$ cat src/rtl/crossing_wire_arbiter_pkg.sv
// ============================================================================
// crossing_wire_arbiter_pkg: shared FSM encoding and sizing constants.
// Revision: 1.0
// ============================================================================
`default_nettype none

package crossing_wire_arbiter_pkg;

  localparam int NUM_REQ = 4;
  localparam int TAG_W   = 2;
  localparam int CNT_W   = 8;

  typedef enum logic [1:0] {
    IDLE = 2'd0,
    HOLD = 2'd1,
    GAP  = 2'd2
  } state_t;

endpackage

`default_nettype wire

$ cat src/rtl/crossing_wire_arbiter_rr_pick4.sv
// ============================================================================
// rr_pick4: combinational round-robin pick over four requesters after `last`.
// Revision: 1.0
// ============================================================================
`default_nettype none

module rr_pick4
  import crossing_wire_arbiter_pkg::*;
(
  input  logic [NUM_REQ-1:0] req,
  input  logic [TAG_W-1:0]   last,
  output logic [NUM_REQ-1:0] onehot,
  output logic [TAG_W-1:0]   idx
);

  logic [TAG_W-1:0] cand;

  // Scan from lowest to highest priority so the nearest index after `last` overwrites.
  always_comb begin
    onehot = '0;
    idx    = '0;
    cand   = '0;
    for (int k = NUM_REQ; k >= 1; k--) begin
      cand = last + TAG_W'(k);
      if (req[cand]) begin
        onehot       = '0;
        onehot[cand] = 1'b1;
        idx          = cand;
      end
    end
  end

endmodule

`default_nettype wire

$ cat src/rtl/crossing_wire_arbiter.sv
// ============================================================================
// crossing_wire_arbiter: round-robin arbiter holding one value on a shared wire.
// Revision: 1.0
// ============================================================================
`default_nettype none

module crossing_wire_arbiter
  import crossing_wire_arbiter_pkg::*;
#(
  parameter int width = 1,
  parameter int hold  = 4
) (
  input  logic                 CLK,
  input  logic                 RST_N,
  input  logic [NUM_REQ-1:0]   REQ,
  input  logic [width-1:0]     DIN0,
  input  logic [width-1:0]     DIN1,
  input  logic [width-1:0]     DIN2,
  input  logic [width-1:0]     DIN3,
  output logic [NUM_REQ-1:0]   GNT,
  output logic [width-1:0]     WVAL,
  output logic                 WVALID,
  output logic [TAG_W-1:0]     WTAG
);

  localparam logic [CNT_W-1:0] CNT_LOAD = CNT_W'(hold - 1);

  state_t             state;
  state_t             state_nxt;
  logic [CNT_W-1:0]   count;
  logic [TAG_W-1:0]   last;
  logic [NUM_REQ-1:0] pick_onehot;
  logic [TAG_W-1:0]   pick_idx;
  logic [width-1:0]   pick_din;
  logic               take;

  rr_pick4 u_pick (
    .req    (REQ),
    .last   (last),
    .onehot (pick_onehot),
    .idx    (pick_idx)
  );

  always_comb begin
    case (pick_idx)
      2'd0:    pick_din = DIN0;
      2'd1:    pick_din = DIN1;
      2'd2:    pick_din = DIN2;
      default: pick_din = DIN3;
    endcase
  end

  // Grants are only issued from IDLE and are suppressed while reset is held.
  always_comb begin
    state_nxt = state;
    take      = 1'b0;
    GNT       = '0;
    case (state)
      IDLE: begin
        if (RST_N && (|REQ)) begin
          take      = 1'b1;
          GNT       = pick_onehot;
          state_nxt = HOLD;
        end
      end
      HOLD: begin
        if (count == '0) begin
          state_nxt = GAP;
        end
      end
      GAP: begin
        state_nxt = IDLE;
      end
      default: begin
        state_nxt = IDLE;
      end
    endcase
  end

  always_ff @(posedge CLK) begin
    if (!RST_N) begin
      state <= IDLE;
    end else begin
      state <= state_nxt;
    end
  end

  always_ff @(posedge CLK) begin
    if (!RST_N) begin
      count  <= '0;
      WVAL   <= '0;
      WVALID <= 1'b0;
      WTAG   <= '0;
      last   <= 2'd3;
    end else if (take) begin
      WVAL   <= pick_din;
      WTAG   <= pick_idx;
      WVALID <= 1'b1;
      count  <= CNT_LOAD;
      last   <= pick_idx;
    end else if (state == HOLD) begin
      if (count != '0) begin
        count <= count - 1'b1;
      end else begin
        WVALID <= 1'b0;
      end
    end
  end

endmodule

`default_nettype wire

$ cat config.mk
export PLATFORM = asap7
export DESIGN_NAME = crossing_wire_arbiter
export DESIGN_NICKNAME = d
export VERILOG_FILES = /design/src/rtl/crossing_wire_arbiter_pkg.sv /design/src/rtl/crossing_wire_arbiter_rr_pick4.sv /design/src/rtl/crossing_wire_arbiter.sv
export SDC_FILE = /design/constraint.sdc
export NUM_CORES = 1
export LEC_CHECK = 0
export ABC_AREA = 1
export BUFFER_PORTS_ARGS = -buffer_cell BUFx4_ASAP7_75t_R
export CAP_MARGIN = 20
export CORE_AREA = 0.8 0.8 6.2 6.4
export CORNER = BC
export DETAILED_ROUTE_END_ITERATION = 6
export DIE_AREA = 0 0 7 7.2
export PLACE_DENSITY = 0.84
export SETUP_SLACK_MARGIN = 2.0
export SLEW_MARGIN = 20
export SYNTH_ARGS = -nofsm -noshare
export SYNTH_HDL_FRONTEND = slang
export SYNTH_SLANG_ARGS = --single-unit
$ cat constraint.sdc
# times in ps, capacitances in fF
create_clock -name CLK -period 330 [get_ports CLK]
set_input_delay 33 -clock CLK [delete_from_list [all_inputs] [get_ports CLK]]
set_output_delay 33 -clock CLK [all_outputs]
set_load 3 [all_outputs]
==> results of run 1 <==
cell type report:
| type | count | share of cell area [%] |
|---|---|---|
| clock buffer | 4 | 1.65 |
| sequential | 16 | 23.0 |
| tap | 40 | 5.74 |
| inverter | 27 | 6.10 |
| multi-input combinational | 112 | 54.5 |
| timing repair buffer | 18 | 8.97 |
logic make-up (layout without fill, tap and decap cells):
group                     Yosys count  after routing  synth area share [%]
AOI/OAI and AO/OA                  43             43                  26.0
DFF                                16             16                  26.9
buffers and inverters              29             49                  9.09
and+or+nand+nor                    66             66                  35.0
xor gates and xnor gates            3              3                  2.95
path summary, 6_finish.rpt:
path	end	from	slack (ps)
max	GNT[1]	last[0]	20
min	state[0]	RST_N	17
max reg2reg	WVAL	last[0]	93
min reg2reg	WTAG[0]	WTAG[0]	36
metrics by stage:
step                      cell area (µm²)  util (%)
after CTS                            20.3      70.4
after floorplan                      17.3         -
after global routing                 20.3      70.4
after detailed placement             20.0      69.2
final                                20.3      70.4
after global placement               20.0      69.2
power groups by stage:
stage               logic (µW)  registers [µW]  clock network [µW]
floorplan                  151            98.6                   0
global placement           171             102                   0
detailed placement         173             102                   0
CTS                        174            99.3                43.8
global route               182             100                46.6
finish                     174            99.5                43.2
flip-flops by register name, indices dropped and copies added, names as in the netlist:
name    count
state       2
WVALID      1
WTAG        2
count       8
last        2
WVAL        1
critical path: stages, from the launching register on:
cell and delay, ps:
DFFHQNx2 62, BUFx3 28, AND2x2 22, NOR2x1 13, NOR2x1 16, NOR2x1 13, OAI21x1 13, NAND2x2 14
NAND2x2 14, NAND2x1 17, NOR2x1 10, BUFx4 22
routing by layer:
metal | routed length (µm) | GRT usage [%]
M5 | 9 | 1.39
M7 | 0 | 0
M4 | 29 | 2.56
M6 | 0 | 0
M3 | 144 | 17.3
M2 | 111 | 15.7
layout by cell type, fill, tap and decap left out, drive strengths merged:
| cell | count |
|---|---|
| NAND2 | 29 |
| INV | 27 |
| BUF | 22 |
| NOR2 | 16 |
| DFFHQN | 16 |
| AO21 | 14 |
| OAI21 | 11 |
| AOI21 | 11 |
| AND2 | 9 |
| AND3 | 9 |
| OA21 | 7 |
| AND4 | 2 |
| XOR2 | 2 |
| OR4 | 1 |
| XNOR2 | 1 |
==> flow_summary.ini, run 1 <==
[outcome]
outcome = finished, final reports clean

[power]
p_leak_uw = 0.0127
swShare_pct = 42.8
p_sw_uw = 135
irDropWorstVdd_v = 0.00716
power_frac_clock_pct = 13.6
seqPwrFrac_pct = 31.4
share_comb_of_total_power_pct = 54.9
p_per_area_mw_per_mm2 = 15600
fin_total_pwr_uw = 316
intPower_uw = 181

[drt]
ant_nets = 0
avgViaCountPerCell = 5.88
wl_per_cell_um = 1.35
vias = 1276
drtIter0Drc = 13
drc = 0
routed_wl_um = 294
drt_pre_antenna_iters = 2

[cells_and_area]
num-nets-final = 188
final_cells = 217
nFillCells = 157
regArea_um2 = 4.68
diodes = 0
multiInputGateArea_um2 = 11.1
syn_to_final_growth_pct = 17.3
drive_gt1_share_pct = 26.0

[synthesis]
synth.cell_area_um2 = 17.3
yosysWarningCount = 1
yosysSeqAreaShare_pct = 26.9
yosysTopAreaCell = DFFHQNx1
netlist-cell-type-count = 22
synth_top_area_share_pct = 26.9
ys_ff_latch = 16
synthCells = 157
syn_nets = 167
netlist_top_cells_area = DFFHQNx1, NAND2x1, NOR2x1
synthArstFlopShare_pct = 0
synthTopCellsByCount = NAND2x1, INVx1, DFFHQNx1, NOR2x1, AO21x1
synth.avg_cell_area_um2 = 0.110
ys.flop_type = DFFHQNx1
synth.most_common_cell = NAND2x1

[global_route]
grt_first_pass_wirelength_um = 514
grt_usage_pct = 7.68
grt_max_degree = 11
gr-total-overflow = 0
grt_pass1_vias = 1285

[sta]
tns_ps = 0
worst_pin_slew_ps = 64.6
hold_viol = 0
max_slew_margin_pct = 79.8
grt_setup_unrepaired = no
post-route-period-util_pct = 94.1
setup_viol = 0
fin_ws_ps = 19.6
maxSlewViolCount = 0
hold-worst-slack_ps = 17.3
finClkSkew_ps = 2.95
fmax_mhz = 3220
min_period_ps = 310

[run]
cap_violations = 0

[clocking]
cts.hold.buffers_added = 0
clock-sinks = 16
clk_pin_slew_worst_paths_ps = 22
clockBufferDepth = 2
cts_tree = built
postCtsSetupRepairBufs = 0
cts_root_buffer = BUFx2
cts_resized = 0
clk_latency_ps = 33
cts_buffers = 3
htree_levels = 1

[floorplanning]
die_h_um = 7.20
core_region_area_um2 = 28.9
die_w_um = 7
dieArea_um2 = 50.4
rows = 20
io_pins = 18
start_util_pct = 60.0

[placement]
gp_congestion = 0.506
place_ws_ps = 49.9
port_buffers = 17
dp_cells = 213
hpwlAfterDp_um = 247

[setup_path]
critPathCaptureType = output pin
worstRegToRegCells = 10
crit_required_ps = 297
critical_path_arrival_ps = 277
path_class = reg2out
cp-start-kind = register
path_max_fanout = 9

[worst_hold_path]
holdPathStages = 2
hold_class = in2reg
Note: power is estimated with default switching activity, not from simulation.
==> run 2: changes to the inputs <==
Settings changed: CAP_MARGIN 20 to 40, CORE_AREA 0.8 0.8 6.2 6.4 to 0.8 0.8 6.8 7, DIE_AREA 0 0 7 7.2 to 0 0 7.6 7.8, PLACE_DENSITY 0.84 to 0.71.
==> flow_summary.ini, run 2 (same netlist as run 1, synthesis figures left out) <==
[outcome]
outcome = finished, final reports clean

[floorplanning]
core_region_area_um2 = 35.3
start_util_pct = 49.1
die_h_um = 7.80
rows = 22
dieArea_um2 = 59.3
io_pins = 18
die_w_um = 7.60

[sta]
maxSlewViolCount = 0
setup_viol = 0
fmax_mhz = 3270
min_period_ps = 306
worst_pin_slew_ps = 64.5
hold_viol = 0
grt_setup_unrepaired = no
tns_ps = 0
post-route-period-util_pct = 92.7
max_slew_margin_pct = 79.9
finClkSkew_ps = 2.63

[placement]
post_dp_cell_area_um2 = 20.1
gp_congestion = 0.496
hpwlAfterDp_um = 249
port_buffers = 17

[drt]
avgViaCountPerCell = 5.73
routed_wl_um = 299
wl_per_cell_um = 1.35
wl_m3_um = 150
wl_m4_um = 22
drtIter0Drc = 25
ant_nets = 0
drt_pre_antenna_iters = 2
m2_length_um = 124
vias = 1267
drc = 0

[clocking]
htree_levels = 1
cts_buffers = 3
postCtsSetupRepairBufs = 0
clk_latency_ps = 33
clock-sinks = 16
cts_root_buffer = BUFx2
cts_resized = 0
clk_pin_slew_worst_paths_ps = 20
cts_tree = built
cts.hold.buffers_added = 0
clockBufferDepth = 2

[global_route]
grt_usage_pct = 6.66
grt_first_pass_wirelength_um = 516
gr-total-overflow = 0
grt_max_degree = 12
grt_pass1_vias = 1261

[cells_and_area]
final_util_pct = 57.9
mostFrequentLayoutCells = NAND2x1, INVx1, BUFx4, NOR2x1, DFFHQNx1
nFillCells = 207
diodes = 0
num-nets-final = 188
drive_gt1_share_pct = 26.0
syn_to_final_growth_pct = 18.0
design_area_um2 = 20.4
top_register = count
final_common_cell = NAND2x1
largest_register_ffs = 8

[setup_path]
crit_path_frequent_cell = NAND2x1
crit_required_ps = 297
cpPeakStageDelay_ps = 67
path_class = reg2out
critical_path_arrival_ps = 273
path_max_fanout = 11
path_cells = INVx2 -> NAND2x1 -> NAND2x1 -> NAND2x1 -> NAND2x1 -> OAI21x1 -> NAND2x2 -> NAND2x2 -> NAND2x1 -> NOR2x1 -> BUFx4
slowest_stage = DFFHQNx2
ff2ff_setup_slack_ps = 95
cp-start-kind = register
critPathCaptureType = output pin

[worst_hold_path]
hold_class = in2reg

[power]
fin_total_pwr_uw = 318
p_per_area_mw_per_mm2 = 15500
irDropWorstVdd_v = 0.00327
p_leak_uw = 0.0127

[run]
cap_violations = 0
-- run 2: cell counts in the layout (fill, tap and decap cells not counted) --
No cell type changed its count.
-- run 2: through the flow --
step	worst slack (ps)	hold WS (ps)	cells
floorplan	94.1	33.2	157
global placement	50.8	35.6	217
detailed placement	44.8	36.6	217
CTS	6.88	18.0	221
global route	12.4	16.5	221
finish	24.2	17.9	221
-- run 2: final timing paths --
kind | startpoint | end | cells after the start
max | last[0] | GNT[1] | 11
min | RST_N | WVALID | 2
max reg2reg | last[0] | WVAL | 11
min reg2reg | WTAG[0] | WTAG[0] | 1
-- run 2: critical path, delay by kind of cell (launching register included) --
family          cells  cell delay, ps
buf+inv             2              42
compound gates      1              12
simple gates        8             116
flops               1              67
-- run 2: metal layers --
layer / up-vias / share of wire (%) / GRT usage (%)
M7: - / 0 / 0
M6: 0 / 0 / 0
M5: 0 / 0.67 / 1.14
M4: 7 / 7.4 / 2.59
M3: 42 / 50 / 13.9
M2: 681 / 41 / 14.6
M1: 537 / - / -
-- run 2: cell type report --
class | instances | area (µm²) | share of cell area (%)
clock buffer | 4 | 0.335 | 1.64
inverter | 27 | 1.24 | 6.06
multi-input combinational | 112 | 11.1 | 54.2
sequential | 16 | 4.68 | 22.9
tap | 44 | 1.28 | 6.28
timing repair buffer | 18 | 1.82 | 8.92
-- run 2: power breakdown --
group / leakage [µW] / internal, µW / switching [µW]
Combinational: 0.00987 / 71.8 / 102
Clock: 0.000217 / 19.6 / 24.0
Sequential: 0.00257 / 89.6 / 10.9
Total: 0.0127 / 181 / 136
